This run uses the IHP SG13G2 PDK with a modified .lib file. The gates' delay, capacitance and power values were changed, so the results differ from those of the original IHP SG13G2. The other PDK files (.lef, .gds, wire RC) are unchanged.

$ cat config.mk
export PLATFORM = ihp-sg13g2
export DESIGN_NAME = clock_monitor
export DESIGN_NICKNAME = d
export VERILOG_FILES = /design/src/rtl/clock_monitor_pkg.sv /design/src/rtl/clock_monitor_edge.sv /design/src/rtl/clock_monitor.sv
export SDC_FILE = /design/constraint.sdc
export NUM_CORES = 1
export LEC_CHECK = 0
export BUFFER_PORTS_ARGS = -buffer_cell sg13g2_buf_2
export CAP_MARGIN = 0
export CORE_MARGIN = 30
export CORE_UTILIZATION = 40
export CTS_BUF_LIST = sg13g2_buf_16
export DETAILED_ROUTE_END_ITERATION = 10
export LIB_FILES = /design/modified/sg13g2_stdcell_typ_1p20V_25C.lib
export SYNTH_ARGS = -nofsm -noshare
export SYNTH_HDL_FRONTEND = slang
export SYNTH_SLANG_ARGS = --single-unit
$ cat constraint.sdc
create_clock -name i_clk -period 2.4 [get_ports i_clk]
set_input_delay 0.24 -clock i_clk [delete_from_list [all_inputs] [get_ports i_clk]]
set_output_delay 0.24 -clock i_clk [all_outputs]
set_load 0.005 [all_outputs]
$ cat src/rtl/clock_monitor_pkg.sv
// Purpose : shared types and constants for the clock_monitor slice.
// Latency : n/a (package only).
// Backpressure: n/a (package only).
//
// Contents: FSM state enum, default configuration, derived tolerance
// bounds and helpers so overridden instances derive the same quantities.
package clock_monitor_pkg;

    typedef enum logic [1:0] {
        ST_IDLE = 2'd0,
        ST_ACQ  = 2'd1,
        ST_LOCK = 2'd2
    } state_t;

    // Default configuration of the monitor.
    localparam int DEF_EXP_PERIOD = 8;
    localparam int DEF_TOL        = 1;
    localparam int DEF_LOCK_CNT   = 4;
    localparam int DEF_CNT_W      = 16;

    // Acceptance window and good-counter width for the default build.
    localparam int PER_MIN = DEF_EXP_PERIOD - DEF_TOL;
    localparam int PER_MAX = DEF_EXP_PERIOD + DEF_TOL;
    localparam int GOOD_W  = $clog2(DEF_LOCK_CNT + 1);

    // Same derivations for instances with overridden parameters.
    function automatic int per_min(input int exp_period, input int tol);
        return exp_period - tol;
    endfunction

    function automatic int per_max(input int exp_period, input int tol);
        return exp_period + tol;
    endfunction

    function automatic int good_w(input int lock_cnt);
        return $clog2(lock_cnt + 1);
    endfunction

endpackage

$ cat src/rtl/clock_monitor_edge.sv
// Purpose : rising-edge detector for the monitored signal, optional 2-flop sync.
// Latency : o_edge is combinational from the sampled signal; +2 cycles when
//           CLOCK_MONITOR_SYNC_EN is defined. No backpressure (free-running).
//
// Ports: i_clk, i_rst_n (async, active-low), i_sig (monitored input),
//        o_edge (1-cycle pulse per rising edge).
// The delay flop resets to 0, so a signal already high out of reset is
// reported as an edge.
module clock_monitor_edge (
    input  logic i_clk,
    input  logic i_rst_n,
    input  logic i_sig,
    output logic o_edge
);

    logic sig_s;
    logic sig_d;

`ifdef CLOCK_MONITOR_SYNC_EN
    logic sig_m;

    always_ff @(posedge i_clk or negedge i_rst_n) begin
        if (!i_rst_n) begin
            sig_m <= 1'b0;
            sig_s <= 1'b0;
        end else begin
            sig_m <= i_sig;
            sig_s <= sig_m;
        end
    end
`else
    // Source is synchronous to i_clk; feed it straight in.
    assign sig_s = i_sig;
`endif

    always_ff @(posedge i_clk or negedge i_rst_n) begin
        if (!i_rst_n) begin
            sig_d <= 1'b0;
        end else begin
            sig_d <= sig_s;
        end
    end

    assign o_edge = sig_s & ~sig_d;

endmodule

$ cat src/rtl/clock_monitor.sv
// Purpose : measures the period of i_sig in i_clk cycles, qualifies it (lock),
//           flags fast/slow/stalled inputs.
// Latency : all outputs registered, visible the cycle after the edge cycle.
//           No backpressure: reports are pulses that must be consumed on arrival.
//
// Ports: i_clk, i_rst_n (async, active-low), i_sig (monitored signal),
//        o_period / o_period_vld (measured period + 1-cycle strobe),
//        o_lock (level, high while qualified), o_err_fast / o_err_slow (pulses).
// Build option: CLOCK_MONITOR_SYNC_EN adds a 2-flop synchroniser on i_sig.
module clock_monitor
    import clock_monitor_pkg::*;
#(
    parameter int EXP_PERIOD = DEF_EXP_PERIOD,
    parameter int TOL        = DEF_TOL,
    parameter int LOCK_CNT   = DEF_LOCK_CNT,
    parameter int CNT_W      = DEF_CNT_W
) (
    input  logic             i_clk,
    input  logic             i_rst_n,
    input  logic             i_sig,
    output logic [CNT_W-1:0] o_period,
    output logic             o_period_vld,
    output logic             o_lock,
    output logic             o_err_fast,
    output logic             o_err_slow
);

    localparam int              GW      = good_w(LOCK_CNT);
    localparam logic [CNT_W-1:0] MIN_C  = CNT_W'(per_min(EXP_PERIOD, TOL));
    localparam logic [CNT_W-1:0] MAX_C  = CNT_W'(per_max(EXP_PERIOD, TOL));
    localparam logic [GW-1:0]    LOCK_C = GW'(LOCK_CNT);

    logic             edge_vld;
    state_t           state;
    logic [CNT_W-1:0] cnt;
    logic [GW-1:0]    good;
    logic [CNT_W-1:0] period;
    logic [GW-1:0]    good_inc;
    logic             per_fast;
    logic             per_slow;

    clock_monitor_edge u_edge (
        .i_clk   (i_clk),
        .i_rst_n (i_rst_n),
        .i_sig   (i_sig),
        .o_edge  (edge_vld)
    );

    // cnt counts cycles since the previous edge, so the edge cycle itself adds one.
    assign period   = cnt + CNT_W'(1);
    assign good_inc = good + GW'(1);
    assign per_fast = (period < MIN_C);
    assign per_slow = (period > MAX_C);

    always_ff @(posedge i_clk or negedge i_rst_n) begin
        if (!i_rst_n) begin
            state        <= ST_IDLE;
            cnt          <= '0;
            good         <= '0;
            o_period     <= '0;
            o_period_vld <= 1'b0;
            o_lock       <= 1'b0;
            o_err_fast   <= 1'b0;
            o_err_slow   <= 1'b0;
        end else begin
            o_period_vld <= 1'b0;
            o_err_fast   <= 1'b0;
            o_err_slow   <= 1'b0;

            case (state)
                ST_IDLE: begin
                    // First edge only sets the reference; there is no period yet.
                    cnt <= '0;
                    if (edge_vld) begin
                        state <= ST_ACQ;
                        good  <= '0;
                    end
                end

                ST_ACQ, ST_LOCK: begin
                    if (edge_vld) begin
                        // An edge coinciding with the timeout count lands here as a
                        // slow period, keeping the monitor in ACQ rather than IDLE.
                        cnt          <= '0;
                        o_period     <= period;
                        o_period_vld <= 1'b1;
                        if (per_fast || per_slow) begin
                            o_err_fast <= per_fast;
                            o_err_slow <= per_slow;
                            good       <= '0;
                            state      <= ST_ACQ;
                            o_lock     <= 1'b0;
                        end else if (state == ST_ACQ) begin
                            good <= good_inc;
                            if (good_inc == LOCK_C) begin
                                state  <= ST_LOCK;
                                o_lock <= 1'b1;
                            end
                        end
                        // Good period in LOCK: good is already saturated, nothing moves.
                    end else if (cnt == MAX_C) begin
                        // Input stalled: the next edge could only be too late.
                        cnt        <= '0;
                        good       <= '0;
                        o_err_slow <= 1'b1;
                        o_lock     <= 1'b0;
                        state      <= ST_IDLE;
                    end else begin
                        cnt <= cnt + CNT_W'(1);
                    end
                end

                default: begin
                    cnt    <= '0;
                    good   <= '0;
                    o_lock <= 1'b0;
                    state  <= ST_IDLE;
                end
            endcase
        end
    end

endmodule

$ cat ihp-sg13g2_excerpts/config.mk
# From ihp-sg13g2/config.mk (excerpt)
# The design's config.mk overrides what is set with ?=.
export DONT_USE_CELLS += \
sg13g2_lgcp_1 \
sg13g2_sighold \
sg13g2_slgcp_1 \
sg13g2_dfrbp_2
export IO_PLACER_V ?= Metal2
export IO_PLACER_H ?= Metal3
export MIN_ROUTING_LAYER    ?= Metal2
export MAX_ROUTING_LAYER    ?= Metal5
$ cat ihp-sg13g2_excerpts/tech.lef
# From ihp-sg13g2/lef/sg13g2_tech.lef (excerpt)
LAYER Metal1
  TYPE ROUTING ;
  DIRECTION HORIZONTAL ;
  PITCH 0.42 ;
  WIDTH 0.16 ;
END Metal1
LAYER Metal2
  TYPE ROUTING ;
  DIRECTION VERTICAL ;
  PITCH 0.48 ;
  WIDTH 0.20 ;
END Metal2
LAYER Metal3
  TYPE ROUTING ;
  DIRECTION HORIZONTAL ;
  PITCH 0.42 ;
  WIDTH 0.20 ;
END Metal3
LAYER Metal4
  TYPE ROUTING ;
  DIRECTION VERTICAL ;
  PITCH 0.48 ;
  WIDTH 0.20 ;
END Metal4
LAYER Metal5
  TYPE ROUTING ;
  DIRECTION HORIZONTAL ;
  PITCH 0.42 ;
  WIDTH 0.20 ;
END Metal5
# From ihp-sg13g2/lef/sg13g2_stdcell.lef (excerpt)
SITE CoreSite
  CLASS CORE ;
  SIZE 0.48 BY 3.78 ;
END CoreSite
$ cat ihp-sg13g2_excerpts/setRC.tcl
# From ihp-sg13g2/setRC.tcl (excerpt)
# Resistance in kohm and capacitance in pF, per um of wire. Final timing uses extracted values instead.
set_layer_rc -layer Metal2 -resistance 2.53519E-03 -capacitance 1.69121E-04
set_layer_rc -layer Metal3 -resistance 1.54329E-03 -capacitance 1.82832E-04
set_layer_rc -layer Metal4 -resistance 6.31424E-04 -capacitance 1.66454E-04
set_layer_rc -layer Metal5 -resistance 6.84051E-04 -capacitance 8.57431E-05
set_wire_rc -signal -resistance 2.07259E-03 -capacitance 1.73072E-04
set_wire_rc -clock -resistance 2.48603E-03 -capacitance 1.44812E-04
$ cat ihp-sg13g2_excerpts/modified/cells.lib
/* modified .lib (not the original values) */
/* An excerpt, not the whole library; the values are the modified ones that the flow read. Cells:
   for some kinds of gate, the type with the most instances after synthesis of the first run. Some
   cells of the worst setup path after layout of the first run are included. Delay tables are given
   for some arcs of that path, cut to the rows and columns near its slews and loads. Of an arc's
   conditions, only those that set its delay on the path are kept. The other tables are samples, cut
   to their first index points. Other cells, attributes and tables are omitted. */
/* /design/modified/sg13g2_stdcell_typ_1p20V_25C.lib (modified) */
library (sg13g2_stdcell_typ_1p20V_25C) {
  delay_model : table_lookup;
  capacitive_load_unit (1,pf);
  leakage_power_unit : "1pW";
  time_unit : "1ns";
  voltage_unit : "1V";
  nom_voltage : 1.2;
  power_lut_template (POWER_7x7ds1) {
    variable_1 : input_transition_time;
    variable_2 : total_output_net_capacitance;
  }
  lu_table_template (TIMING_DELAY_7x7ds1) {
    variable_1 : input_net_transition;
    variable_2 : total_output_net_capacitance;
  }
  power_lut_template (passive_POWER_7x1ds1) {
    variable_1 : input_transition_time;
  }
  cell (sg13g2_a21oi_1) {
    area : 9.072;
    cell_leakage_power : 141.951;
    pin (Y) {
      direction : "output";
      function : "!((A1*A2)+B1)";
      timing () {
        related_pin : "A1";
        timing_sense : negative_unate;
        timing_type : combinational;
        cell_rise (TIMING_DELAY_7x7ds1) {
          index_1 ("0.0186, 0.0966");
          index_2 ("0.001, 0.0234, 0.039");
          values ( \
            "0.0379973, 0.144749, 0.217676", \
            "0.0588447, 0.171041, 0.244311" \
          );
        }
      }
      internal_power () {
        related_pin : "B1";
        rise_power (POWER_7x7ds1) {
          index_1 ("0.0186, 0.0966");
          index_2 ("0.001, 0.0234, 0.039");
          values ( \
            "0.00114649, 0.00137523, 0.00135413", \
            "0.0011161, 0.00124801, 0.00127256" \
          );
        }
      }
    }
    pin (A1) {
      direction : "input";
      capacitance : 0.002381;
      rise_capacitance : 0.00235888;
      fall_capacitance : 0.00240312;
    }
    pin (A2) {
      direction : "input";
      capacitance : 0.0024091;
      rise_capacitance : 0.0024457;
      fall_capacitance : 0.0023725;
    }
    pin (B1) {
      direction : "input";
      capacitance : 0.00227385;
      rise_capacitance : 0.00232955;
      fall_capacitance : 0.00221815;
    }
  }
  cell (sg13g2_and4_1) {
    area : 14.5152;
    cell_leakage_power : 224.825;
    pin (X) {
      direction : "output";
      function : "(A*B*C*D)";
      timing () {
        related_pin : "A";
        timing_sense : positive_unate;
        timing_type : combinational;
        cell_rise (TIMING_DELAY_7x7ds1) {
          index_1 ("0.0186, 0.0966");
          index_2 ("0.001, 0.0234, 0.039");
          values ( \
            "0.122886, 0.212382, 0.261595", \
            "0.155369, 0.245606, 0.294732" \
          );
        }
      }
    }
    pin (A) {
      direction : "input";
      capacitance : 0.00220389;
      rise_capacitance : 0.00219145;
      fall_capacitance : 0.00221632;
    }
    pin (B) {
      direction : "input";
      capacitance : 0.00232108;
      rise_capacitance : 0.00235314;
      fall_capacitance : 0.00228902;
    }
    pin (C) {
      direction : "input";
      capacitance : 0.00231681;
      rise_capacitance : 0.00235752;
      fall_capacitance : 0.00227609;
    }
    pin (D) {
      direction : "input";
      capacitance : 0.00232421;
      rise_capacitance : 0.0023737;
      fall_capacitance : 0.00227471;
    }
  }
  cell (sg13g2_buf_1) {
    area : 7.2576;
    cell_leakage_power : 152.237;
    pin (X) {
      direction : "output";
      function : "A";
    }
    pin (A) {
      direction : "input";
      capacitance : 0.00203705;
      rise_capacitance : 0.00206346;
      fall_capacitance : 0.00201065;
    }
  }
  cell (sg13g2_buf_2) {
    area : 9.072;
    pin (X) {
      direction : "output";
      function : "A";
      timing () {
        related_pin : "A";
        timing_sense : positive_unate;
        timing_type : combinational;
        cell_rise (TIMING_DELAY_7x7ds1) {
          index_1 ("0.0186, 0.0966, 0.174, 0.3294");
          index_2 ("0.001, 0.0468");
          values ( \
            "0.0790563, 0.177945", \
            "0.131847, 0.232259", \
            "0.166004, 0.268505", \
            "0.215437, 0.323901" \
          );
        }
      }
    }
    pin (A) {
      direction : "input";
      capacitance : 0.00235733;
      rise_capacitance : 0.0023967;
      fall_capacitance : 0.00231797;
    }
  }
  cell (sg13g2_dfrbpq_1) {
    area : 48.9888;
    cell_leakage_power : 1102.71;
    pin (Q) {
      direction : "output";
      function : "IQ";
      timing () {
        related_pin : "CLK";
        timing_sense : non_unate;
        timing_type : rising_edge;
        cell_rise (TIMING_DELAY_7x7ds1) {
          index_1 ("0.0186, 0.0966");
          index_2 ("0.001, 0.0234, 0.039");
          values ( \
            "0.162564, 0.230418, 0.275467", \
            "0.201638, 0.27009, 0.315259" \
          );
        }
      }
    }
    pin (CLK) {
      direction : "input";
      capacitance : 0.00224344;
      rise_capacitance : 0.00240517;
      fall_capacitance : 0.00205475;
      internal_power () {
        rise_power (passive_POWER_7x1ds1) {
          index_1 ("0.0186, 0.0966, 0.174");
          values ( \
            "0.0055234, 0.00533025, 0.00534345" \
          );
        }
      }
    }
    pin (D) {
      direction : "input";
      capacitance : 0.00114989;
      rise_capacitance : 0.00114172;
      fall_capacitance : 0.00115807;
    }
    pin (RESET_B) {
      direction : "input";
      capacitance : 0.00412019;
      rise_capacitance : 0.00412824;
      fall_capacitance : 0.00411349;
    }
    ff (IQ,IQN) {
      clear : "RESET_B'";
      clocked_on : "CLK";
      next_state : "D";
    }
  }
  cell (sg13g2_inv_1) {
    area : 5.4432;
    cell_leakage_power : 66.1534;
    pin (Y) {
      direction : "output";
      function : "!(A)";
      timing () {
        related_pin : "A";
        timing_sense : negative_unate;
        timing_type : combinational;
        cell_rise (TIMING_DELAY_7x7ds1) {
          index_1 ("0.0186, 0.0966");
          index_2 ("0.001, 0.0234, 0.039");
          values ( \
            "0.0205647, 0.0848969, 0.128137", \
            "0.0398334, 0.127379, 0.172342" \
          );
        }
      }
    }
    pin (A) {
      direction : "input";
      capacitance : 0.00215059;
      rise_capacitance : 0.0021894;
      fall_capacitance : 0.00211178;
    }
  }
  cell (sg13g2_mux2_1) {
    area : 18.144;
    cell_leakage_power : 310.387;
    pin (X) {
      direction : "output";
      function : "(!S*A0)+(S*A1)";
      timing () {
        related_pin : "S";
        timing_sense : negative_unate;
        timing_type : combinational;
        when : "(A0 * !A1)";
        cell_fall (TIMING_DELAY_7x7ds1) {
          index_1 ("0.0186, 0.0966, 0.174");
          index_2 ("0.001, 0.0234");
          values ( \
            "0.189892, 0.280417", \
            "0.235629, 0.326056", \
            "0.264774, 0.35504" \
          );
        }
      }
    }
    pin (A0) {
      direction : "input";
      capacitance : 0.00189077;
      rise_capacitance : 0.00191965;
      fall_capacitance : 0.00186189;
    }
    pin (A1) {
      direction : "input";
      capacitance : 0.00196153;
      rise_capacitance : 0.00199029;
      fall_capacitance : 0.00193278;
    }
    pin (S) {
      direction : "input";
      capacitance : 0.00343421;
      rise_capacitance : 0.00346568;
      fall_capacitance : 0.00340274;
    }
  }
  cell (sg13g2_nand2_1) {
    area : 7.2576;
    cell_leakage_power : 159.241;
    pin (Y) {
      direction : "output";
      function : "!(A*B)";
      timing () {
        related_pin : "A";
        timing_sense : negative_unate;
        timing_type : combinational;
        cell_rise (TIMING_DELAY_7x7ds1) {
          index_1 ("0.0186, 0.0966, 0.174");
          index_2 ("0.001, 0.0234");
          values ( \
            "0.0345314, 0.132028", \
            "0.0664325, 0.19686", \
            "0.0823525, 0.248228" \
          );
        }
      }
    }
    pin (A) {
      direction : "input";
      capacitance : 0.00227988;
      rise_capacitance : 0.00231284;
      fall_capacitance : 0.00224693;
    }
    pin (B) {
      direction : "input";
      capacitance : 0.00235271;
      rise_capacitance : 0.00244586;
      fall_capacitance : 0.00225956;
    }
  }
  cell (sg13g2_nor2_1) {
    area : 7.2576;
    cell_leakage_power : 87.8989;
    pin (Y) {
      direction : "output";
      function : "!(A+B)";
      timing () {
        related_pin : "A";
        timing_sense : negative_unate;
        timing_type : combinational;
        cell_fall (TIMING_DELAY_7x7ds1) {
          index_1 ("0.174, 0.3294");
          index_2 ("0.001, 0.0234, 0.039");
          values ( \
            "0.0691734, 0.164991, 0.210133", \
            "0.0901584, 0.220532, 0.278016" \
          );
        }
      }
      timing () {
        related_pin : "B";
        timing_sense : negative_unate;
        timing_type : combinational;
        cell_rise (TIMING_DELAY_7x7ds1) {
          index_1 ("0.0186, 0.0966, 0.174");
          index_2 ("0.001, 0.0234, 0.039");
          values ( \
            "0.0368614, 0.174599, 0.268296", \
            "0.060651, 0.211316, 0.305116", \
            "0.0735012, 0.245907, 0.341046" \
          );
        }
      }
      internal_power () {
        related_pin : "B";
        rise_power (POWER_7x7ds1) {
          index_1 ("0.0186, 0.0966, 0.174");
          index_2 ("0.001, 0.0234");
          values ( \
            "0.00150292, 0.00178403", \
            "0.00144679, 0.0016136", \
            "0.00155047, 0.00159872" \
          );
        }
      }
    }
    pin (A) {
      direction : "input";
      capacitance : 0.00215888;
      rise_capacitance : 0.00213865;
      fall_capacitance : 0.00217912;
    }
    pin (B) {
      direction : "input";
      capacitance : 0.00207253;
      rise_capacitance : 0.00212487;
      fall_capacitance : 0.00202019;
    }
  }
  cell (sg13g2_nor2b_1) {
    area : 9.072;
    pin (Y) {
      direction : "output";
      function : "!(A+!B_N)";
      timing () {
        related_pin : "B_N";
        timing_sense : positive_unate;
        timing_type : combinational;
        cell_rise (TIMING_DELAY_7x7ds1) {
          index_1 ("0.0186, 0.0966");
          index_2 ("0.001, 0.0234, 0.039");
          values ( \
            "0.0747662, 0.211327, 0.304714", \
            "0.109646, 0.246464, 0.340138" \
          );
        }
      }
    }
    pin (A) {
      direction : "input";
      capacitance : 0.00207567;
      rise_capacitance : 0.00212814;
      fall_capacitance : 0.0020232;
    }
    pin (B_N) {
      direction : "input";
      capacitance : 0.00160881;
      rise_capacitance : 0.00163025;
      fall_capacitance : 0.00158738;
    }
  }
  cell (sg13g2_o21ai_1) {
    area : 9.072;
    cell_leakage_power : 168.431;
    pin (Y) {
      direction : "output";
      function : "!((A1+A2)*B1)";
      timing () {
        related_pin : "A1";
        timing_sense : negative_unate;
        timing_type : combinational;
        cell_rise (TIMING_DELAY_7x7ds1) {
          index_1 ("0.0186, 0.0966");
          index_2 ("0.001, 0.0234, 0.039");
          values ( \
            "0.0554784, 0.18561, 0.274717", \
            "0.0791391, 0.212507, 0.301848" \
          );
        }
      }
    }
    pin (A1) {
      direction : "input";
      capacitance : 0.0028321;
      rise_capacitance : 0.00290991;
      fall_capacitance : 0.00275429;
    }
    pin (A2) {
      direction : "input";
      capacitance : 0.0028061;
      rise_capacitance : 0.00296313;
      fall_capacitance : 0.00264907;
    }
    pin (B1) {
      direction : "input";
      capacitance : 0.00269609;
      rise_capacitance : 0.00277168;
      fall_capacitance : 0.0026205;
    }
  }
  cell (sg13g2_or2_1) {
    area : 9.072;
    cell_leakage_power : 148.215;
    pin (X) {
      direction : "output";
      function : "(A+B)";
      timing () {
        related_pin : "A";
        timing_sense : positive_unate;
        timing_type : combinational;
        cell_rise (TIMING_DELAY_7x7ds1) {
          index_1 ("0.0186, 0.0966, 0.174");
          index_2 ("0.001, 0.0234");
          values ( \
            "0.0586214, 0.127235", \
            "0.0972716, 0.166429", \
            "0.122197, 0.192259" \
          );
        }
      }
    }
    pin (A) {
      direction : "input";
      capacitance : 0.00251812;
      rise_capacitance : 0.00250849;
      fall_capacitance : 0.00252775;
    }
    pin (B) {
      direction : "input";
      capacitance : 0.00234306;
      rise_capacitance : 0.00239594;
      fall_capacitance : 0.00229018;
    }
  }
  cell (sg13g2_xor2_1) {
    area : 14.5152;
    cell_leakage_power : 282.77;
    pin (X) {
      direction : "output";
      function : "(A^B)";
      timing () {
        related_pin : "A";
        timing_sense : non_unate;
        timing_type : combinational;
        cell_rise (TIMING_DELAY_7x7ds1) {
          index_1 ("0.0186, 0.0966, 0.174");
          index_2 ("0.001, 0.0234");
          values ( \
            "0.0651861, 0.21164", \
            "0.096947, 0.248381", \
            "0.116384, 0.279309" \
          );
        }
      }
    }
    pin (A) {
      direction : "input";
      capacitance : 0.00540055;
      rise_capacitance : 0.00546483;
      fall_capacitance : 0.00533627;
    }
    pin (B) {
      direction : "input";
      capacitance : 0.00482747;
      rise_capacitance : 0.00490376;
      fall_capacitance : 0.00475118;
    }
  }
}
The following results are with the modified .lib, not the original.
# [The excerpt's cells in the synthesized netlist of the first run]
[synth_cells_by_type] cell_type="dfrbpq_1" count=42 area_um2=2057.5
[synth_cells_by_type] cell_type="nor2_1" count=36 area_um2=261.3
[synth_cells_by_type] cell_type="a21oi_1" count=18 area_um2=163.3
[synth_cells_by_type] cell_type="nand2_1" count=14 area_um2=101.6
[synth_cells_by_type] cell_type="xor2_1" count=9 area_um2=130.6
[synth_cells_by_type] cell_type="o21ai_1" count=5 area_um2=45.4
[synth_cells_by_type] cell_type="buf_1" count=5 area_um2=36.3
[synth_cells_by_type] cell_type="inv_1" count=5 area_um2=27.2
[synth_cells_by_type] cell_type="and4_1" count=4 area_um2=58.1
[synth_cells_by_type] cell_type="nor2b_1" count=3 area_um2=27.2
[synth_cells_by_type] cell_type="mux2_1" count=1 area_um2=18.1
[synth_cells_by_type] cell_type="or2_1" count=1 area_um2=9.1
[synth_cells_by_type] cell_type="types not in the excerpt (14)" count=55 area_um2=647.6
[synth_cells_by_type] cell_type="all cells" count=198 area_um2=3583.3

# [Cell delays on the worst setup path of the routed design of the first run]
# Loads are pin plus wire capacitance. Wire resistance can move a delay away from a plain table lookup.
[layout_path_start] path_kind="register to register" launch_clock_arrival_ns=0.2315
[layout_path_arcs] cell_type="dfrbpq_1" arc="CLK -> Q" edges="rise -> rise" wire_delay_in_ns=0.0000 in_slew_ns=0.0305 fanout=5 load_cap_pF=0.0140 cell_delay_ns=0.2080 out_arrival_ns=0.4396
[layout_path_arcs] cell_type="nor2b_1" arc="B_N -> Y" edges="rise -> rise" wire_delay_in_ns=0.0001 in_slew_ns=0.0682 fanout=5 load_cap_pF=0.0191 cell_delay_ns=0.2073 out_arrival_ns=0.6469
[layout_path_arcs] cell_type="nor2_1" arc="A -> Y" edges="rise -> fall" wire_delay_in_ns=0.0002 in_slew_ns=0.1818 fanout=2 load_cap_pF=0.0062 cell_delay_ns=0.0928 out_arrival_ns=0.7398
[layout_path_arcs] cell_type="nor2_1" arc="B -> Y" edges="fall -> rise" wire_delay_in_ns=0.0000 in_slew_ns=0.0603 fanout=8 load_cap_pF=0.0288 cell_delay_ns=0.2263 out_arrival_ns=0.9662
[layout_path_arcs] cell_type="buf_2" arc="A -> X" edges="rise -> rise" wire_delay_in_ns=0.0002 in_slew_ns=0.2628 fanout=8 load_cap_pF=0.0282 cell_delay_ns=0.2567 out_arrival_ns=1.2231
[layout_path_arcs] cell_type="buf_2" arc="A -> X" edges="rise -> rise" wire_delay_in_ns=0.0006 in_slew_ns=0.1025 fanout=5 load_cap_pF=0.0170 cell_delay_ns=0.1695 out_arrival_ns=1.3933
[layout_path_arcs] cell_type="mux2_1" arc="S -> X" edges="rise -> fall" wire_delay_in_ns=0.0002 in_slew_ns=0.0666 fanout=1 load_cap_pF=0.0019 cell_delay_ns=0.2215 out_arrival_ns=1.6150
[layout_path_end] t_arrival_ns=1.6150 required_time_ns=2.5078 slack_ns=0.8927

The following results are with the modified .lib, not the original.
==> qor.csv, run 1 <==
stage;metric;value;unit
synth;synth.most_common_cell;dfrbpq_1;
cts;tritoncts;done;
sta;drv_fanout;0;
global_routing;use_metal3;0.0573;
cts;numCtsBuffers;9;
hold_path;hp-class;in2reg;
final_layout;final_cells;243;
cts;cts.repair.resized;0;
critical_path;critPathRequiredTime;2.51;ns
route;routed_wl;5840;um
synth;synth_top_area_frac;0.574;
floorplan;row_count;24;
sta;slew_headroom;0.852;
synth;yosysTopAreaCell;dfrbpq_1;
global_routing;antenna_found_initial;0;
synth;syn_area_per_cell;18.1;sq um
sta;post-route-min-period;1.51;ns
final_layout;synthToLayoutAreaGrowth;19.1;%
critical_path;reg2reg_from;state[0];
cts;cts_buffer_depth;2;
floorplan;die_x;155;um
global_routing;track_usage;0.0340;
floorplan;start_util;0.420;
route;drc_errors;0;
final_layout;multi_input_area;0.00144;sq mm
floorplan;io_pins;23;
final_layout;diodes;0;
cts;clk_pin_slew_worst_paths;0.03;ns
synth;synth_comb_area_leader;simple AND/OR/NAND/NOR gates;
placed_design;placed_cells;228;
critical_path;arrival;1.62;ns
sta;setup_viol;0;
placed_design;post-dp-hpwl;4530;um
status;status;finished, final reports clean;
global_routing;grt.busiest_layer;Metal2;
global_routing;metal2_usage;0.0815;
final_layout;nNetsFinal;242;
global_routing;grt_overflow;0;
final_layout;layout-drive-gt1-share;0.144;
hold_path;min_from;i_sig;
cts;postCtsHoldBufs;0;
critical_path;crit_path_end_kind;flip-flop;
power;vdd_drop_max;4960;uV
critical_path;startpoint;state[0];
route;firstDrtPassIters;4;
cts;root_buffer;buf_16;
cts;htree_levels;3;
synth;synthTopCellsByArea;dfrbpq_1 57%, nor2_1 7.3%, a21oi_1 4.6%;
cts;cts_sinks;42;
sta;drv_slew;0;
floorplan;die_y;155;um
critical_path;path_max_fanout;8;
route;post_drt_wl_per_cell;24.0;um
sta;worst_pin_slew;0.371;ns
cts;post-cts-setup-buffers;0;
placed_design;place_congestion;0.483;
placed_design;port_buffers;22;
sta;hold_viol;0;
global_routing;grt_pass1_vias;1511;
synth;yosys.area_share.simple;0.226;
final_layout;fill_cells;498;
sta;fin_worst_skew;0.00522;ns
cts;clkLatencyLatePin;0.23;ns
run;maxCapViolations;0;
final_layout;final_util;0.500;
final_layout;seq_area;0.00206;sq mm
critical_path;path_class;reg2reg;
global_routing;use_metal4;0;
route;drt_first_iter_violations;101;
sta;setup_tns;0;ns
sta;rsz0062_at_grt;no;
synth;synthMuxAreaShare;0.00506;
synth;synth_compound_area_frac;0.102;
synth;synth_ff_type;dfrbpq_1;
power;powerDensity;325;mW/mm^2
synth;yosys-top-cells-count;42 x dfrbpq_1, 36 x nor2_1, 18 x a21oi_1;
global_routing;grt_pass1_wl;9120;um
synth;synthXorXnorAreaFrac;0.0689;
route;via_per_inst;6.09;
synth;syn-cell-area;0.00358;sq mm
floorplan;core_area;0.00853;sq mm
synth;synth_fp_nets;201;
global_routing;grt_max_degree;9;
sta;fmax;663;MHz
synth;yosys.cell_types.count;26;
synth;netlist_instances;198;
floorplan;nWellTaps;0;
floorplan;die_area;0.0239;sq mm
route;antenna_left;0;
synth;seq_area_frac_synth;0.574;
route;route.vias.total;1479;
sta;finalCritPeriodShare;0.628;
critical_path;crit_path_start_kind;flip-flop;
synth;synth_seq_cells;42;
power;leakagePower;342;nW
synth;yosysWarnings;1;
==> worst max-delay path, cell delays in order, from the launching register on <==
cell and delay, ns:
dfrbpq_1 0.21, nor2b_1 0.21, nor2_1 0.09, nor2_1 0.23, buf_2 0.26, buf_2 0.17, mux2_1 0.22
==> cells in the final DEF (no fill, tap or decap), drive strengths merged <==
| master | Yosys | routed |
|---|---|---|
| nand2 | 14 | 14 |
| a21oi | 18 | 18 |
| o21ai | 5 | 5 |
| and2 | 1 | 1 |
| a221oi | 4 | 4 |
| and4 | 4 | 4 |
| buf | 6 | 45 |
| nor2 | 36 | 36 |
| inv | 5 | 11 |
| nor4 | 6 | 6 |
| a21o | 5 | 5 |
| nand3 | 7 | 7 |
| nand2b | 3 | 3 |
| mux2 | 1 | 1 |
| or2 | 1 | 1 |
| nand4 | 4 | 4 |
| xnor2 | 8 | 8 |
| nor3 | 9 | 9 |
| nor2b | 3 | 3 |
| a22oi | 3 | 3 |
| and3 | 4 | 4 |
| dfrbpq | 42 | 42 |
| xor2 | 9 | 9 |
==> area by class of cell <==
class                      instances  area share
inverter                           5     0.00637
clock inverter                     6     0.00765
multi-input combinational        145       0.337
clock buffer                       9      0.0956
sequential                        42       0.482
timing repair buffer              36      0.0714
==> worst paths after layout <==
kind,cells past startpoint,slack (ns),to
min in group asynchronous,1,0.28,cnt[13]
max in group asynchronous,3,1.42,o_period[0]
hold / removal,1,0.14,u_edge.sig_d
hold reg to reg,1,0.29,cnt[0]
setup / recovery,6,0.89,o_period[0]
setup reg to reg,6,0.89,o_period[0]
==> kinds of logic after synthesis <==
group,Yosys count
and+or+nand+nor,92
DFF,42
AOI/OAI and AO/OA,35
xor gates and xnor gates,17
buffers and inverters,11
muxes,1
==> power breakdown <==
part	total, W	switching, W	internal, W
sequential	0.000631	0.0000592	0.000572
clock	0.000514	0.000194	0.000319
combinational	0.000242	0.000148	0.0000939
total	0.00139	0.000402	0.000986
==> per-layer routing <==
| layer | up-vias | part of all wire | wire length [um] |
|---|---|---|---|
| Metal3 | 18 | 0.46 | 2700 |
| Metal2 | 649 | 0.53 | 3070 |
| Metal1 | 812 | - | - |
| Metal5 | - | 0 | 0 |
| Metal4 | 0 | 0.012 | 68 |
==> flip-flops by register name, summed over array words and instances, names as in the netlist <==
name and count:
o_lock 1, o_period_vld 1, o_err_fast 1, cnt 16, u_edge.sig_d 1, good 3
o_period 16, state 2, o_err_slow 1
==> metrics by stage <==
stage	setup WS, ns	hold WS [ns]	total power [W]	cell area [sq um]
2_1_floorplan	1.14	0.274	0.000766	3580
3_3_place_gp	0.886	0.281	0.000886	3830
3_5_place_dp	0.854	0.287	0.000889	3830
4_1_cts	0.885	0.125	0.00142	4270
5_1_grt	0.720	0.121	0.00148	4270
6_report	0.893	0.140	0.00139	4270
(Power assumes the default switching activity.)
==> run 2, diff against run 1 <==
==> constraint.sdc (replaced) <==
create_clock -name i_clk -period 1.5 [get_ports i_clk]
set_input_delay 0.15 -clock i_clk [delete_from_list [all_inputs] [get_ports i_clk]]
set_output_delay 0.15 -clock i_clk [all_outputs]
set_load 0.005 [all_outputs]
The following results are with the modified .lib, not the original.
==> run 2 against run 1 <==
Compared with the run above: hold slack got worse by 0.089 ns; register-to-register slack worse by 0.73 ns; count of clock-buffer cells in the layout unchanged; final cell count is 5.3% higher; global-route usage up 0.25 points; combinational power increased by 79%; sequential power rose by 56%; setup slack lost 0.73 ns; cell area is 3.3% higher; clock power rose by 62%; critical endpoint is now o_period[14].
==> qor.csv, run 2 (synthesized netlist as in run 1, its figures left out) <==
stage;metric;value;unit;change
global_routing;antenna_found_initial;0;;unchanged
hold_path;min_from;i_sig;;
floorplan;nWellTaps;0;;unchanged
sta;setup_viol;0;;unchanged
sta;fin_worst_skew;0.00694;ns;+0.00171 ns
critical_path;regToRegSetupSlack;0.17;ns;-0.73 ns
cts;clk_pin_slew_worst_paths;0.03;ns;about the same
power;vdd_drop_max;2580;uV;-48%
route;wl_metal4;55;um;-19%
critical_path;critPathCapture;o_period[14];;
critical_path;max_stage_delay;0.24;ns;-0.02 ns
placed_design;port_buffers;22;;unchanged
route;drc_errors;0;;unchanged
status;status;finished, final reports clean;;
hold_path;hp-class;in2reg;;
sta;fmax;749;MHz;+13%
sta;finalCritPeriodShare;0.890;;+0.262
route;drt-metal2-wl;3250;um;+5.8%
route;firstDrtPassIters;4;;unchanged
floorplan;die_x;155;um;unchanged
critical_path;path_class;reg2reg;;
placed_design;place_congestion;0.483;;unchanged
final_layout;nNetsFinal;255;;+5.4%
floorplan;row_count;24;;unchanged
sta;drv_slew;0;;unchanged
sta;slew_headroom;0.895;;+0.0428
critical_path;worstReg2RegEnd;o_period[14];;
global_routing;grt_overflow;0;;unchanged
cts;tritoncts;done;;
critical_path;critPathRequiredTime;1.61;ns;-0.90 ns
power;powerDensity;510;mW/mm^2;+57%
sta;setup_ws;0.165;ns;-0.727 ns
sta;post-route-min-period;1.33;ns;-0.173 ns
floorplan;core_area;0.00853;sq mm;unchanged
cts;clkLatencyLatePin;0.24;ns;about the same
cts;root_buffer;buf_16;;
floorplan;io_pins;23;;unchanged
critical_path;arrival;1.44;ns;-0.18 ns
final_layout;reg_top3;cnt (16), o_period (16), good (3);;
power;leakagePower;334;nW;-2.1%
cts;cts_sinks;42;;unchanged
critical_path;crit_path_top_delay_cell;nand4_1;;
critical_path;crit_path_start_kind;flip-flop;;
placed_design;pre_cts_ws;0.125;ns;-0.730 ns
placed_design;post-dp-hpwl;4570;um;+0.97%
final_layout;diodes;0;;unchanged
critical_path;worstPathCellList;nand4_1, buf_2, nor4_2, nand3_1, xor2_1, a21oi_1;;
global_routing;grt_pass1_wl;9590;um;+5.2%
route;via_per_inst;5.98;;-1.7%
floorplan;die_area;0.0239;sq mm;unchanged
critical_path;reg2reg_from;cnt[3];;
critical_path;path_max_fanout;3;;-5
critical_path;crit_path_end_kind;flip-flop;;
sta;setup_tns;0;ns;unchanged
global_routing;grt_pass1_vias;1548;;+2.4%
cts;cts_buffer_depth;2;;unchanged
final_layout;fill_cells;495;;-0.60%
critical_path;reg2reg_depth;6;;unchanged
cts;numCtsBuffers;9;;unchanged
critical_path;startpoint;cnt[3];;
sta;hold_viol;0;;unchanged
power;power;0.00225;W;+62%
final_layout;layout_commonest_cell;dfrbpq_1;;
floorplan;start_util;0.420;;unchanged
global_routing;grt_max_degree;9;;unchanged
final_layout;layout-drive-gt1-share;0.160;;+0.0161
run;maxCapViolations;0;;unchanged
route;post_drt_wl_per_cell;23.4;um;-2.5%
final_layout;final_cell_mix;42 x dfrbpq_1, 36 x nor2_1, 26 x buf_2, 21 x buf_1, 18 x a21oi_1;;
route;drt_first_iter_violations;80;;-21%
sta;rsz0062_at_grt;no;;
floorplan;die_y;155;um;unchanged
route;routed_wl;6000;um;+2.7%
route;antenna_left;0;;unchanged
route;wl_metal3;2700;um;-0.22%
sta;drv_fanout;0;;unchanged
route;route.vias.total;1532;;+3.6%
cts;postCtsHoldBufs;0;;unchanged
cts;htree_levels;3;;unchanged
final_layout;synthToLayoutAreaGrowth;23.1;%;
sta;worst_pin_slew;0.264;ns;-0.107 ns
global_routing;track_usage;0.0365;;+0.00245
[run 2: how the worst min path moves through the flow]
stage / end / cells after the start
floorplan: u_edge.sig_d / 0
global placement: o_lock / 2
detailed placement: o_lock / 2
CTS: u_edge.sig_d / 1
global route: u_edge.sig_d / 1
finish: u_edge.sig_d / 1
[run 2: cell type report]
cell class	instances	area (sq um)	share of cell area
repair buffers	49	435	0.0987
multi-input cells	145	1450	0.329
clock inverters	6	32.7	0.00740
clock buffers	9	408	0.0926
inverters	5	27.2	0.00617
flip-flops and latches	42	2060	0.466
[run 2: timing repair]
item                       4_1_cts  5_1_grt
gates resized for setup          0        4
setup buffers                    0        2
setup endpoints to repair        0        7
[run 2: worst max-delay path, delay by kind of cell, from the launching register on]
family,cells,cell delay (ns)
buffers and inverters,1,0.20
xor gates and xnor gates,1,0.17
AOI/OAI and AO/OA,1,0.08
and+or+nand+nor,3,0.58
DFF,1,0.18
[run 2: per-stage QoR]
| step | instances | hold WS [ns] | area, sq um | util |
|---|---|---|---|---|
| after detailed placement | 239 | 0.282 | 3940 | 0.462 |
| after floorplan | 198 | 0.184 | 3580 | - |
| after global placement | 239 | 0.284 | 3940 | 0.462 |
| after global routing | 256 | 0.0157 | 4410 | 0.517 |
| after CTS | 254 | 0.0392 | 4380 | 0.513 |
| final | 256 | 0.0504 | 4410 | 0.517 |
[run 2: metal layers]
metal	GRT usage	vias up	part of all wire
Metal5	0	-	0
Metal4	0.000380	0	0.0092
Metal3	0.0593	8	0.45
Metal2	0.0896	686	0.54
Metal1	-	838	-
[run 2: power by group]
| part | internal [W] | total [W] | switching [W] |
|---|---|---|---|
| combinational | 0.000165 | 0.000434 | 0.000269 |
| clock | 0.000511 | 0.000835 | 0.000323 |
| sequential | 0.000915 | 0.000982 | 0.0000665 |
| total | 0.00159 | 0.00225 | 0.000659 |
==> run 3, diff against run 2 <==
--- a/config.mk
+++ b/config.mk
@@ -5,6 +5,7 @@
 export SDC_FILE = /design/constraint.sdc
 export NUM_CORES = 1
 export LEC_CHECK = 0
+export ABC_AREA = 1
 export BUFFER_PORTS_ARGS = -buffer_cell sg13g2_buf_2
 export CAP_MARGIN = 0
 export CORE_MARGIN = 30
The following results are with the modified .lib, not the original.
==> run 3 against run 2 <==
Compared with the run above: the flow now finishes with violations (setup timing); global-route usage rose by 0.48 points; largest cell class unchanged; final cell count grew 32%; hold slack lost 0.015 ns; sequential share of layout area fell by 6.6 points; register-to-register slack got worse by 0.72 ns; maximum frequency is 35% lower; non-clock buffer count rose by 49; highest routed layer unchanged; largest power group unchanged; combinational power grew 19%.
==> qor.csv, run 3 <==
stage;metric;value;unit;change
floorplan;die_area;0.0244;sq mm;+2.1%
status;failed_checks;setup timing;;
final_layout;diodes;0;;unchanged
synth;yosys.cell_types.count;23;;-12%
hold_path;hp-class;in2reg;;
critical_path;reg2reg_depth;21;;+15
synth;seq_area_frac_synth;0.555;;-0.0189
global_routing;grt_pass1_vias;1916;;+24%
cts;root_buffer;buf_16;;
critical_path;crit_path_end_kind;flip-flop;;
global_routing;antenna_found_initial;0;;unchanged
sta;worst_pin_slew;0.285;ns;+0.0215 ns
placed_design;port_buffers;22;;unchanged
synth;synth_ff_type;dfrbpq_1;;
status;status;finished, violations left;;
floorplan;start_util;0.408;;-0.0115
global_routing;grt_overflow;0;;unchanged
critical_path;critPathRequiredTime;1.60;ns;about the same
route;route.vias.total;1868;;+22%
placed_design;post-dp-hpwl;5150;um;+12%
critical_path;worstReg2RegEnd;good[2];;
critical_path;reg2reg_from;cnt[1];;
sta;rsz0062_at_grt;yes;;
synth;syn-cell-area;0.00371;sq mm;+3.4%
cts;clkLatencyLatePin;0.23;ns;about the same
floorplan;die_y;156;um;+1.0%
sta;drv_fanout;0;;unchanged
critical_path;crit_path_start_kind;flip-flop;;
final_layout;layout-drive-gt1-share;0.296;;+0.136
hold_path;whs_path_depth;1;;unchanged
synth;synthTopCellsByArea;dfrbpq_1 56%, nor2_1 9.4%, nor3_1 6.4%;;
synth;synth_seq_cells;42;;unchanged
route;routed_wl;7320;um;+22%
synth;synth_top_area_frac;0.555;;-0.0189
synth;synthXorXnorAreaFrac;0.00784;;-0.0610
run;maxCapViolations;0;;unchanged
sta;setup_ws;-0.558;ns;-0.723 ns
hold_path;hold_end;u_edge.sig_d;;
synth;synth.most_common_cell;nor2_1;;
cts;postCtsHoldBufs;0;;unchanged
critical_path;path_max_fanout;5;;+2
synth;yosysTopAreaCell;dfrbpq_1;;
sta;drv_slew;0;;unchanged
power;vdd_drop_max;3590;uV;+39%
sta;post-route-min-period;2.06;ns;+0.723 ns
final_layout;stdcell_area;0.00515;sq mm;+17%
sta;fmax;486;MHz;-35%
final_layout;nNetsFinal;336;;+32%
final_layout;reg_top3;cnt (16), o_period (16), good (3);;
cts;clk_pin_slew_worst_paths;0.03;ns;about the same
sta;slew_headroom;0.886;;-0.00859
synth;yosys.area_share.simple;0.266;;+0.0401
cts;numCtsBuffers;9;;unchanged
cts;tritoncts;done;;
synth;netlist_instances;227;;+15%
synth;syn_area_per_cell;16.3;sq um;-9.8%
final_layout;final_cells;338;;+32%
floorplan;row_count;25;;+4.2%
floorplan;die_x;156;um;+1.0%
floorplan;io_pins;23;;unchanged
power;leakagePower;331;nW;-0.93%
global_routing;grt_pass1_wl;11200;um;+17%
final_layout;layout_commonest_cell;buf_1;;
global_routing;track_usage;0.0413;;+0.00479
critical_path;arrival;2.16;ns;+0.72 ns
route;via_per_inst;5.53;;-7.6%
synth;yosysWarnings;1;;unchanged
critical_path;path_class;reg2reg;;
final_layout;final_cell_mix;66 x buf_1, 40 x dfrbpq_1, 34 x inv_1, 33 x nor2_1, 29 x buf_2;;
sta;finalCritPeriodShare;1.37;;+0.482
sta;fin_worst_skew;0.00415;ns;-0.00279 ns
cts;htree_levels;3;;unchanged
route;firstDrtPassIters;4;;unchanged
synth;yosys-top-cells-count;48 x nor2_1, 42 x dfrbpq_1, 34 x inv_1;;
final_layout;synthToLayoutAreaGrowth;38.9;%;
route;post_drt_wl_per_cell;21.6;um;-7.6%
route;drt_first_iter_violations;104;;+30%
power;powerDensity;442;mW/mm^2;-13%
floorplan;nWellTaps;0;;unchanged
route;drc_errors;0;;unchanged
cts;cts_sinks;42;;unchanged
sta;hold_viol;0;;unchanged
sta;setup_viol;17;;+17
synth;synth_fp_nets;230;;+14%
cts;cts_buffer_depth;2;;unchanged
placed_design;place_congestion;0.478;;-1.0%
route;antenna_left;0;;unchanged
synth;synthMuxAreaShare;0.0294;;+0.0243
placed_design;placed_cells;307;;+28%
placed_design;place_area;0.00436;sq mm;+11%
hold_path;min_from;i_sig;;
synth;synth_compound_area_frac;0.0818;;-0.0200
synth;synth_comb_area_leader;simple AND/OR/NAND/NOR gates;;
global_routing;grt_max_degree;9;;unchanged
critical_path;regToRegSetupSlack;-0.56;ns;-0.72 ns
floorplan;core_area;0.00907;sq mm;+6.3%
run 3: where the power goes:
part	switching [W]	internal, W
clock network	0.000326	0.000513
registers	0.0000499	0.000870
logic	0.000346	0.000170
run 3: metrics by stage:
stage	worst slack (ns)	power [W]	TNS (ns)	utilization	hold WS [ns]
6_report	-0.558	0.00228	-5.64	0.567	0.0351
5_1_grt	-0.719	0.00243	-8.04	0.567	0.0191
4_1_cts	-0.470	0.00228	-3.95	0.548	0.0224
3_5_place_dp	-0.470	0.00140	-3.60	0.481	0.268
3_3_place_gp	-0.391	0.00139	-3.07	0.481	0.265
2_1_floorplan	-0.345	0.00119	-2.14	-	0.184
run 3: logic make-up after synthesis:
family                 Yosys count
AO/OA/AOI/OAI                   31
buffers and inverters           39
flip-flops                      42
XOR/XNOR                         2
multiplexers                     6
AND/OR/NAND/NOR                107
run 3: worst max-delay path: stages, from the launching register on:
cell and delay, ns:
dfrbpq_2 0.19, nand2_2 0.08, nor4_2 0.12, inv_2 0.05, nor4_2 0.12, nand2_2 0.13, buf_1 0.12, nor3_2 0.13
inv_2 0.05, nor3_2 0.10, buf_2 0.14, nor2_2 0.04, nor2_2 0.09, nor2_2 0.05, o21ai_1 0.06, nor4_2 0.10
a21oi_2 0.08, inv_2 0.04, nor2b_2 0.10, nor2b_1 0.06, inv_1 0.04, o21ai_1 0.04
run 3: final cells by class:
class / count / area, sq um
clock inverter: 7 / 38.1
timing repair buffer: 98 / 813
sequential: 42 / 2060
multi-input combinational: 146 / 1600
fill: 487 / 3920
inverter: 36 / 223
clock buffer: 9 / 408
run 3: how the worst max path moves through the flow:
stage / startpoint / endpoint / slack, ns
after floorplan: cnt[1] / good[1] / -0.34
after global placement: cnt[1] / good[2] / -0.39
after detailed placement: cnt[1] / good[1] / -0.47
after CTS: cnt[0] / good[1] / -0.47
after global routing: cnt[1] / good[1] / -0.72
final: cnt[1] / good[2] / -0.56
run 3: metal layers:
layer | share of wire | global-route usage | vias to the layer above | routed length, um
Metal5 | 0 | 0 | - | 0
Metal4 | 0.051 | 0 | 0 | 373
Metal3 | 0.42 | 0.0662 | 46 | 3090
Metal2 | 0.53 | 0.103 | 819 | 3860
Metal1 | - | - | 1003 | -
run 3: timing repair:
| item | 4_1_cts | 5_1_grt |
|---|---|---|
| gates resized for setup | 18 | 30 |
| setup buffers | 13 | 10 |
| hold endpoints to repair | 0 | 0 |
| pin swaps | 8 | 13 |
| endpoints found under the setup margin | 15 | 21 |
